===== src/rtl/bus_protocol_initiator_pkg.sv =====
// Shared types for the bus_protocol_if initiator: FSM states, latched command and captured response.
package bus_protocol_initiator_pkg;

  typedef enum logic [1:0] {
    IDLE = 2'd0,
    BUS  = 2'd1,
    RESP = 2'd2
  } state_e;

  typedef struct packed {
    logic        write;
    logic [31:0] addr;
    logic [31:0] wdata;
    logic [3:0]  strobe;
  } cmd_t;

  typedef struct packed {
    logic [31:0] rdata;
    logic        error;
    logic        timeout;
  } rsp_t;

endpackage


===== src/rtl/bus_protocol_initiator.sv =====
// Initiator end of the bus_protocol_if request/stall handshake with a stall timeout.
// Command and response ports: a transfer happens on a clock edge where valid && ready are both high.
module bus_protocol_initiator
  import bus_protocol_initiator_pkg::*;
#(
  parameter int TimeoutCycles = 1024
) (
  input  logic        clk,
  input  logic        nReset,
  input  logic        cmd_valid,
  output logic        cmd_ready,
  input  logic        cmd_write,
  input  logic [31:0] cmd_addr,
  input  logic [31:0] cmd_wdata,
  input  logic [3:0]  cmd_strobe,
  output logic        rsp_valid,
  input  logic        rsp_ready,
  output logic [31:0] rsp_rdata,
  output logic        rsp_error,
  output logic        rsp_timeout,
  output logic        wen,
  output logic        ren,
  output logic [31:0] addr,
  output logic [31:0] wdata,
  output logic [3:0]  strobe,
  input  logic [31:0] rdata,
  input  logic        error,
  input  logic        request_stall,
  output logic [1:0]  dbg_state
);

  localparam int CNT_W = (TimeoutCycles > 0) ? $clog2(TimeoutCycles + 1) : 1;
  localparam logic [CNT_W-1:0] CNT_LAST = CNT_W'((TimeoutCycles > 0) ? TimeoutCycles - 1 : 0);

  state_e           state, state_nxt;
  cmd_t             cmd_q;
  rsp_t             rsp_q;
  logic             wen_q, ren_q;
  logic [CNT_W-1:0] stall_cnt;
  logic             accept, done, abort;

  always_ff @(posedge clk) begin
    if (!nReset) state <= IDLE;
    else         state <= state_nxt;
  end

  // The abort fires on the stalled cycle that would exceed the budget, so the
  // request stays on the bus for exactly TimeoutCycles cycles.
  always_comb begin
    state_nxt = state;
    accept    = 1'b0;
    done      = 1'b0;
    abort     = 1'b0;
    unique case (state)
      IDLE: if (cmd_valid) begin
        accept    = 1'b1;
        state_nxt = BUS;
      end
      BUS: begin
        if (!request_stall) begin
          done      = 1'b1;
          state_nxt = RESP;
        end else if ((TimeoutCycles != 0) && (stall_cnt == CNT_LAST)) begin
          abort     = 1'b1;
          state_nxt = RESP;
        end
      end
      RESP: if (rsp_ready) state_nxt = IDLE;
      default: state_nxt = IDLE;
    endcase
  end

  always_comb begin
    cmd_ready = (state == IDLE);
    rsp_valid = (state == RESP);
    dbg_state = state;
  end

  always_ff @(posedge clk) begin
    if (!nReset) begin
      cmd_q     <= '0;
      rsp_q     <= '0;
      wen_q     <= 1'b0;
      ren_q     <= 1'b0;
      stall_cnt <= '0;
    end else begin
      if (accept) begin
        cmd_q <= '{write: cmd_write, addr: cmd_addr, wdata: cmd_wdata, strobe: cmd_strobe};
        rsp_q <= '0;
        wen_q <= cmd_write;
        ren_q <= !cmd_write;
      end
      if (done) begin
        rsp_q <= '{rdata: (cmd_q.write ? 32'd0 : rdata), error: error, timeout: 1'b0};
        wen_q <= 1'b0;
        ren_q <= 1'b0;
      end
      if (abort) begin
        rsp_q <= '{rdata: 32'd0, error: 1'b1, timeout: 1'b1};
        wen_q <= 1'b0;
        ren_q <= 1'b0;
      end
      if ((state == BUS) && request_stall && !abort) stall_cnt <= stall_cnt + 1'b1;
      if ((state == RESP) && rsp_ready) stall_cnt <= '0;
    end
  end

  assign wen         = wen_q;
  assign ren         = ren_q;
  assign addr        = cmd_q.addr;
  assign wdata       = cmd_q.wdata;
  assign strobe      = cmd_q.strobe;
  assign rsp_rdata   = rsp_q.rdata;
  assign rsp_error   = rsp_q.error;
  assign rsp_timeout = rsp_q.timeout;

endmodule


===== config.mk =====
export PLATFORM = ihp-sg13g2
export DESIGN_NAME = bus_protocol_initiator
export DESIGN_NICKNAME = d
export VERILOG_FILES = /design/src/rtl/bus_protocol_initiator_pkg.sv /design/src/rtl/bus_protocol_initiator.sv
export SDC_FILE = /design/constraint.sdc
export NUM_CORES = 1
export LEC_CHECK = 0
export BUFFER_PORTS_ARGS = -buffer_cell sg13g2_buf_2
export CORE_UTILIZATION = 51
export DETAILED_ROUTE_END_ITERATION = 12
export PLACE_DENSITY = 0.83
export SETUP_SLACK_MARGIN = 0.1
export SLEW_MARGIN = 10
export SYNTH_ARGS = -nofsm -noshare
export SYNTH_HDL_FRONTEND = slang
export SYNTH_SLANG_ARGS = --single-unit

===== constraint.sdc =====
create_clock -name clk -period 1.4 [get_ports clk]
set_input_delay 0.28 -clock clk [delete_from_list [all_inputs] [get_ports clk]]
set_output_delay 0.28 -clock clk [all_outputs]
set_load 0.01 [all_outputs]

==> results.cfg, run 1 <==
[power_and_ir_drop]
power_frac_clock = 0.331
power.total_w = 0.00824
switching_power_w = 0.00147
leakage_nw = 421
combPwrFrac = 0.083
power_density_mw_per_mm2 = 621
power_frac_seq = 0.585
peakVddDrop_mv = 10.5
swShare = 0.179
p_int_w = 0.00677

[sta]
whs_ns = 0.0338
min_period_over_period = 0.868
setup_tns_ns = 0
finalSetupViolations = 0
fmax_ghz = 0.823
final_max_slew_viol_count = 0
skew_ns = 0.00869
hold_viol_final = 0
rsz0062_at_grt = false
fin_ws_ns = 0.185
drv_fanout = 1
tightest_slew_ns = 0.216
maxSlewHeadroom = 0.914
min_period_ns = 1.22

[worst_setup_path]
arrival_ns = 0.94
cp-end-kind = output port
path_max_fanout = 8
required_ns = 1.12
path_class = reg2out
cp-start-kind = flop

[routing]
drt_wl_total_um = 23600
vias = 4963
first_iter_violations = 270
routed_via_density = 5.29
wl_per_cell_um = 25.1
ant_nets = 0
drt_first_pass_iters = 5
drc = 0

[global_routing]
grt_pass1_wl_um = 36000
grt_max_degree = 17
track_usage = 0.105
antenna_found_initial = 0
grt_overflow = 0
first_global_vias = 5033

[clock_network]
clock_path_buffers = 3
clkSlewWorstSetupHoldPaths_ns = 0.04
cts_buffers = 49
h-tree-depth = 5
cts_sinks = 118
insertion_delay_ns = 0.42
cts_tree = built
cts-root-buf = buf_4

[yosys]
synth_cells = 586
yosys.area.top_type_share = 0.593
synth_comb_area_leader = simple AND/OR/NAND/NOR gates
ys_seq_elements = 118
synth_area_leaders = dfrbpq_1, buf_1, a21oi_1, nand3_1, nand2_1
yosys.area_share.simple = 0.188
yosysSeqAreaShare = 0.593
synthMuxAreaShare = 0.00186
synth-xor-area-share = 0
yosys_warnings = 1
synth.avg_cell_area_um2 = 16.6
synth_cell_type_count = 26
synth_top_area_cell = dfrbpq_1
yosysMostFrequentCell = dfrbpq_1
ys.flop_type = dfrbpq_1
netlist_top_cells_count = dfrbpq_1, buf_1, a21oi_1, nand2_1, nand3_1
synth_compound_area_frac = 0.129
syn-cell-area_mm2 = 0.00975

[floorplan]
chipHeight_um = 173
core-area_mm2 = 0.0187
n_tap_cell = 0
io_pins = 215
initial_core_util = 0.520
fp.dieArea_mm2 = 0.0300
die_w_um = 173
num_rows = 36

[placed_design]
pre_cts_slack_ns = 0.0886
gp_congestion = 0.585
placement.io_buffers = 214
hpwl_um = 19100

[finish]
drive_gt1_frac = 0.309
final_util = 0.708
nets = 1038
fillers = 910
area_growth_pct = 36.0
antenna_cells = 0

[status]
status = complete, but fails checks
violations = max-fanout violations

[job]
max-cap-violations = 0

[hold_path]
hp-class = in2reg
==> path summary, 6_finish.rpt <==
check,cells after the start,start,slack (ns),endpoint
hold reg to reg,2,strobe[2]$_SDFFE_PN0P_,0.30,strobe[2]$_SDFFE_PN0P_
setup reg to reg,5,dbg_state[1]$_SDFFE_PN0P_,0.22,rsp_rdata[19]$_SDFFE_PP0P_
setup / recovery,3,dbg_state[0]$_SDFFE_PN0P_,0.18,rsp_valid
hold / removal,3,cmd_strobe[1],0.03,strobe[1]$_SDFFE_PN0P_
==> registers in the layout, indices dropped and copies added (netlist names), 2 cells and up <==
| signal | flops |
|---|---|
| dbg_state | 2 |
| strobe | 4 |
| stall_cnt | 11 |
| rsp_rdata | 32 |
| wdata | 32 |
| addr | 32 |
==> layout by cell type (no fill, tap or decap), types with 4 or more instances in the layout <==
master    instances
nand3_1          72
inv_1            13
nor2_1           37
nand2_1          76
buf_1            62
tiehi           118
buf_4            36
buf_8            17
nand2b_1          4
o21ai_1          16
a21oi_1          82
dfrbpq_1        116
a22oi_1          33
buf_2           224
==> power by group through the flow <==
stage,clock [W],sequential (W),combinational (W)
2_1_floorplan,0,0.00485,0.000368
3_3_place_gp,0,0.00486,0.000648
3_5_place_dp,0,0.00486,0.000669
4_1_cts,0.00276,0.00482,0.000676
5_1_grt,0.00295,0.00483,0.000759
6_report,0.00273,0.00482,0.000688
==> timing repair <==
action	4_1_cts	5_1_grt
endpoints found under the setup margin	6	39
hold buffers	0	0
resized for setup	6	7
setup buffers	0	4
pin swaps	1	4
==> critical path: stages, from the launching register on <==
cell,delay (ns)
dfrbpq_2,0.22
buf_2,0.11
nor2_2,0.08
buf_2,0.10
==> layout make-up <==
cell class / instances / area (um2) / share of cell area
flip-flops and latches: 118 / 5780 / 0.436
clock inverters: 10 / 54.4 / 0.00410
multi-input cells: 350 / 3140 / 0.237
clock buffers: 49 / 856 / 0.0646
repair buffers: 290 / 2550 / 0.192
inverters: 4 / 23.6 / 0.00178
tie cells: 118 / 856 / 0.0646
==> metrics by stage <==
step / instances / cell area [um2]
after floorplan: 703 / 10600
after global placement: 876 / 12300
after detailed placement: 876 / 12300
after CTS: 935 / 13200
after global routing: 939 / 13300
final: 939 / 13300
==> routing by layer <==
| layer | vias to the layer above | global-route usage | wire, um |
|---|---|---|---|
| Metal1 | 2623 | - | - |
| Metal3 | 118 | 0.145 | 9100 |
| Metal2 | 2222 | 0.290 | 13600 |
| Metal4 | 0 | 0.00315 | 865 |
| Metal5 | - | 0 | 0 |
==> cell families (layout without fill, tap and decap cells) <==
family	after synthesis	in the layout
flip-flops	118	118
other	1	118
buffers and inverters	117	353
AO/OA/AOI/OAI	132	132
AND/OR/NAND/NOR	217	217
multiplexers	1	1
(Power assumes the default switching activity.)
==> run 2: changes to the inputs <==
- CORE_UTILIZATION: 51 -> 52
- CTS_BUF_LIST: default -> sg13g2_buf_4 sg13g2_buf_8
- PLACE_DENSITY: 0.83 -> 0.84
==> results.cfg, run 2 (synthesis results as in run 1) <==
[clock_network]
h-tree-depth = 5
cts-root-buf = buf_4
clkSlewWorstSetupHoldPaths_ns = 0.04
cts_sinks = 118
cts-hold-fix-buffers = 0
insertion_delay_ns = 0.42
cts_tree = built
cts_buffers = 49
clock_path_buffers = 3

[routing]
drt_first_pass_iters = 4
drt_wl_total_um = 23900
first_iter_violations = 364
wl_metal4_um = 568
ant_nets = 0
metal3RoutedLength_um = 8830
vias = 5050
routed_via_density = 5.29
drt-metal2-wl_um = 14500
drc = 0
wl_per_cell_um = 25.1

[sta]
finalSetupViolations = 0
maxSlewHeadroom = 0.900
skew_ns = 0.00907
final_max_slew_viol_count = 0
drv_fanout = 1
tightest_slew_ns = 0.252
fin_ws_ns = 0.130
min_period_over_period = 0.907
fmax_ghz = 0.787
hold_viol_final = 0
min_period_ns = 1.27
rsz0062_at_grt = true

[finish]
antenna_cells = 0
area_growth_pct = 37.6
final_cell_mix = buf_2, tiehi, dfrbpq_1
nets = 1053
fin_cells = 954
fillers = 816
drive_gt1_frac = 0.305
layout_commonest_cell = buf_2

[power_and_ir_drop]
peakVddDrop_mv = 14.1
power_frac_clock = 0.330
p_int_w = 0.00679
leakage_nw = 374
switching_power_w = 0.00148
swShare = 0.179
power_density_mw_per_mm2 = 616
combPwrFrac = 0.087
power_frac_seq = 0.583

[worst_setup_path]
path_max_fanout = 6
slowest_delay_ns = 0.28
cp-start-kind = flop
path_buf_inv = 1
cp_slowest_cell = nor4_2
crit_family = simple AND/OR/NAND/NOR gates
arrival_ns = 1.57
path_class = reg2reg
cp-end-kind = flop
crit_chain = nand4_1 -> nor4_2 -> buf_1 -> or3_2 -> a21oi_1
required_ns = 1.70

[global_routing]
track_usage = 0.105
antenna_found_initial = 0
first_global_vias = 5104
grt_max_degree = 17
grt_pass1_wl_um = 35400
grt_overflow = 0

[placed_design]
pre_cts_slack_ns = -0.0518
placement.io_buffers = 214
hpwl_um = 19200
gp_congestion = 0.512
dp.cells = 884

[floorplan]
io_pins = 215
fp.dieArea_mm2 = 0.0296
chipHeight_um = 172
n_tap_cell = 0
core-area_mm2 = 0.0180
initial_core_util = 0.541
die_w_um = 172
num_rows = 35

[hold_path]
hp-class = in2reg

[status]
violations = max-fanout violations
status = complete, but fails checks

[job]
max-cap-violations = 0
-- run 2: changes by cell type in the layout (fill, tap and decap cells not counted) --
cell     before  now
nor4_2        2    1
nand2_1      76   75
buf_8        17   21
inv_1        13   14
buf_1        62   75
nor4_1        0    1
buf_4        36   35
buf_2       224  223
nand2_2       0    1
inv_2         1    0
-- run 2: power groups by stage --
stage          Combinational (W)  Sequential (W)  Clock, W
6_report                0.000719         0.00482   0.00273
5_1_grt                 0.000791         0.00483   0.00294
4_1_cts                 0.000698         0.00482   0.00275
3_5_place_dp            0.000685         0.00487         0
3_3_place_gp            0.000662         0.00486         0
2_1_floorplan           0.000368         0.00485         0
-- run 2: worst min-delay path, stage by stage --
cell	delay, ns
buf_2	0.06
nand3_1	0.03
a21oi_1	0.05
-- run 2: final cells by class --
cell class | count | area, um2 | area share
sequential | 118 | 5780 | 0.431
clock inverter | 10 | 54.4 | 0.00406
multi-input combinational | 350 | 3130 | 0.233
inverter | 4 | 21.8 | 0.00162
clock buffer | 49 | 856 | 0.0638
tie | 118 | 856 | 0.0638
timing repair buffer | 305 | 2710 | 0.202
-- run 2: final timing paths --
kind	from	to	slack, ns	cells past startpoint
setup reg to reg	stall_cnt[9]$_SDFFE_PP0P_	stall_cnt[2]$_SDFFE_PP0P_	0.13	5
setup / recovery	stall_cnt[9]$_SDFFE_PP0P_	stall_cnt[2]$_SDFFE_PP0P_	0.13	5
hold / removal	cmd_wdata[10]	wdata[10]$_SDFFE_PN0P_	0.04	3
hold reg to reg	addr[22]$_SDFFE_PN0P_	addr[22]$_SDFFE_PN0P_	0.30	2
-- run 2: through the flow --
stage	instance area (um2)	hold slack [ns]	util	TNS [ns]	power, W
2_1_floorplan	10600	0.275	-	0	0.00522
3_3_place_gp	12400	0.284	0.685	0	0.00552
3_5_place_dp	12400	0.290	0.687	-0.343	0.00555
4_1_cts	13300	0.0190	0.740	0	0.00827
5_1_grt	13400	0.00524	0.744	0	0.00856
6_report	13400	0.0351	0.744	0	0.00827
-- run 2: timing repair --
action	in CTS	in global routing
pin swaps	2	2
setup buffers	3	8
setup endpoints to repair	33	30
resized for setup	5	6
-- run 2: per-layer routing --
layer   share of wire  up-vias  GRT usage
Metal4          0.024        0          0
Metal3           0.37      109      0.141
Metal5              0        -          0
Metal2           0.61     2286      0.297
Metal1              -     2655          -
==> run 3: changes to the inputs <==
- CELL_PAD_IN_SITES_DETAIL_PLACEMENT: default -> 1
- CELL_PAD_IN_SITES_GLOBAL_PLACEMENT: default -> 1
- CORE_UTILIZATION: 52 -> 40
- PLACE_DENSITY: 0.84 -> default
- PLACE_DENSITY_LB_ADDON: default -> 0.1
==> results.cfg, run 3 (synthesis results as in run 1) <==
[sta]
rsz0062_at_grt = true
drv_fanout = 1
setup_tns_ns = 0
tightest_slew_ns = 0.370
final_max_slew_viol_count = 0
hold_viol_final = 0
min_period_over_period = 0.895
min_period_ns = 1.25
fmax_ghz = 0.798
finalSetupViolations = 0
skew_ns = 0.00597
whs_ns = 0.160
maxSlewHeadroom = 0.852

[finish]
nets = 1043
drive_gt1_frac = 0.300
final_util = 0.578
stdcell_area_mm2 = 0.0136
layout_commonest_cell = buf_2
antenna_cells = 0
final_cell_mix = buf_2, tiehi, dfrbpq_1
area_growth_pct = 39.3
fin_cells = 944

[global_routing]
grt_overflow = 0
first_global_vias = 5453
track_usage = 0.0937
grt_pass1_wl_um = 38300
antenna_found_initial = 0
grt_max_degree = 17

[floorplan]
die_w_um = 191
core-area_mm2 = 0.0235
initial_core_util = 0.415
num_rows = 40
chipHeight_um = 191
n_tap_cell = 0
fp.dieArea_mm2 = 0.0365
io_pins = 215

[placed_design]
dp.cells = 883
placement.io_buffers = 214
hpwl_um = 20400
placed_area_mm2 = 0.0123
gp_congestion = 0.565

[routing]
drc = 0
drt_first_pass_iters = 4
first_iter_violations = 148
drt_wl_total_um = 25400
routed_via_density = 5.20
ant_nets = 0
vias = 4913
wl_per_cell_um = 26.9
drt-metal2-wl_um = 14300
metal3RoutedLength_um = 10900
wl_metal4_um = 221

[clock_network]
clock_path_buffers = 3
cts_sinks = 118
cts_tree = built
insertion_delay_ns = 0.30
h-tree-depth = 5
clkSlewWorstSetupHoldPaths_ns = 0.02
cts-root-buf = buf_8
cts-hold-fix-buffers = 0
cts_buffers = 49

[worst_setup_path]
cp-start-kind = flop
path_class = reg2reg
path_max_fanout = 8
r2r_slack_ns = 0.15
cp-end-kind = flop
required_ns = 1.57
arrival_ns = 1.42

[status]
status = complete, but fails checks
violations = max-fanout violations

[power_and_ir_drop]
power_density_mw_per_mm2 = 684
leakage_nw = 609
p_int_w = 0.00765
power_frac_seq = 0.520
peakVddDrop_mv = 6.69
swShare = 0.178
combPwrFrac = 0.076
switching_power_w = 0.00165
power_frac_clock = 0.404

[job]
max-cap-violations = 0

[hold_path]
hp-class = in2reg
## run 3: metrics by stage
stage | total power (W) | worst slack [ns]
after detailed placement | 0.00557 | 0.00957
after global placement | 0.00554 | 0.0512
final | 0.00930 | 0.147
after floorplan | 0.00522 | 0.304
after CTS | 0.00936 | 0.113
after global routing | 0.00965 | 0.0483
## run 3: per-layer routing
| metal | global-route usage | up-vias | share of wire |
|---|---|---|---|
| Metal1 | - | 2641 | - |
| Metal2 | 0.240 | 2243 | 0.56 |
| Metal3 | 0.144 | 29 | 0.43 |
| Metal4 | 0.000609 | 0 | 0.0087 |
| Metal5 | 0 | - | 0 |
## run 3: area by class of cell
| class | instances | area (um2) |
|---|---|---|
| fill | 1621 | 9920 |
| sequential | 118 | 5780 |
| multi-input combinational | 350 | 3120 |
| timing repair buffer | 295 | 2600 |
| clock buffer | 49 | 1160 |
| tie | 118 | 856 |
| clock inverter | 10 | 54.4 |
| inverter | 4 | 21.8 |
## run 3: power groups by stage
stage	registers (W)	clock network, W	logic (W)
after floorplan	0.00485	0	0.000368
after global routing	0.00484	0.00402	0.000789
after detailed placement	0.00487	0	0.000701
final	0.00483	0.00376	0.000708
after global placement	0.00486	0	0.000681
after CTS	0.00483	0.00382	0.000706
## run 3: timing repair
| action | in CTS | in global routing |
|---|---|---|
| pin swaps | 0 | 3 |
| endpoints found under the setup margin | 1 | 34 |
| gates resized for setup | 1 | 3 |
| setup buffers | 0 | 2 |
## run 3: worst paths after layout
path                            cells past startpoint                         end                       from
worst min register to register                      2        addr[0]$_SDFFE_PN0P_       addr[0]$_SDFFE_PN0P_
worst max register to register                      6  rsp_rdata[25]$_SDFFE_PP0P_  dbg_state[0]$_SDFFE_PN0P_
worst max-delay path                                6  rsp_rdata[25]$_SDFFE_PP0P_  dbg_state[0]$_SDFFE_PN0P_
worst min-delay path                                3       addr[26]$_SDFFE_PN0P_               cmd_addr[26]
## run 3: critical path, stage by stage, from the launching register on
cell and delay, ns:
dfrbpq_1 0.24, nor2b_1 0.21, and2_1 0.14, buf_2 0.14, buf_1 0.20, a22oi_1 0.13
nor2_1 0.07
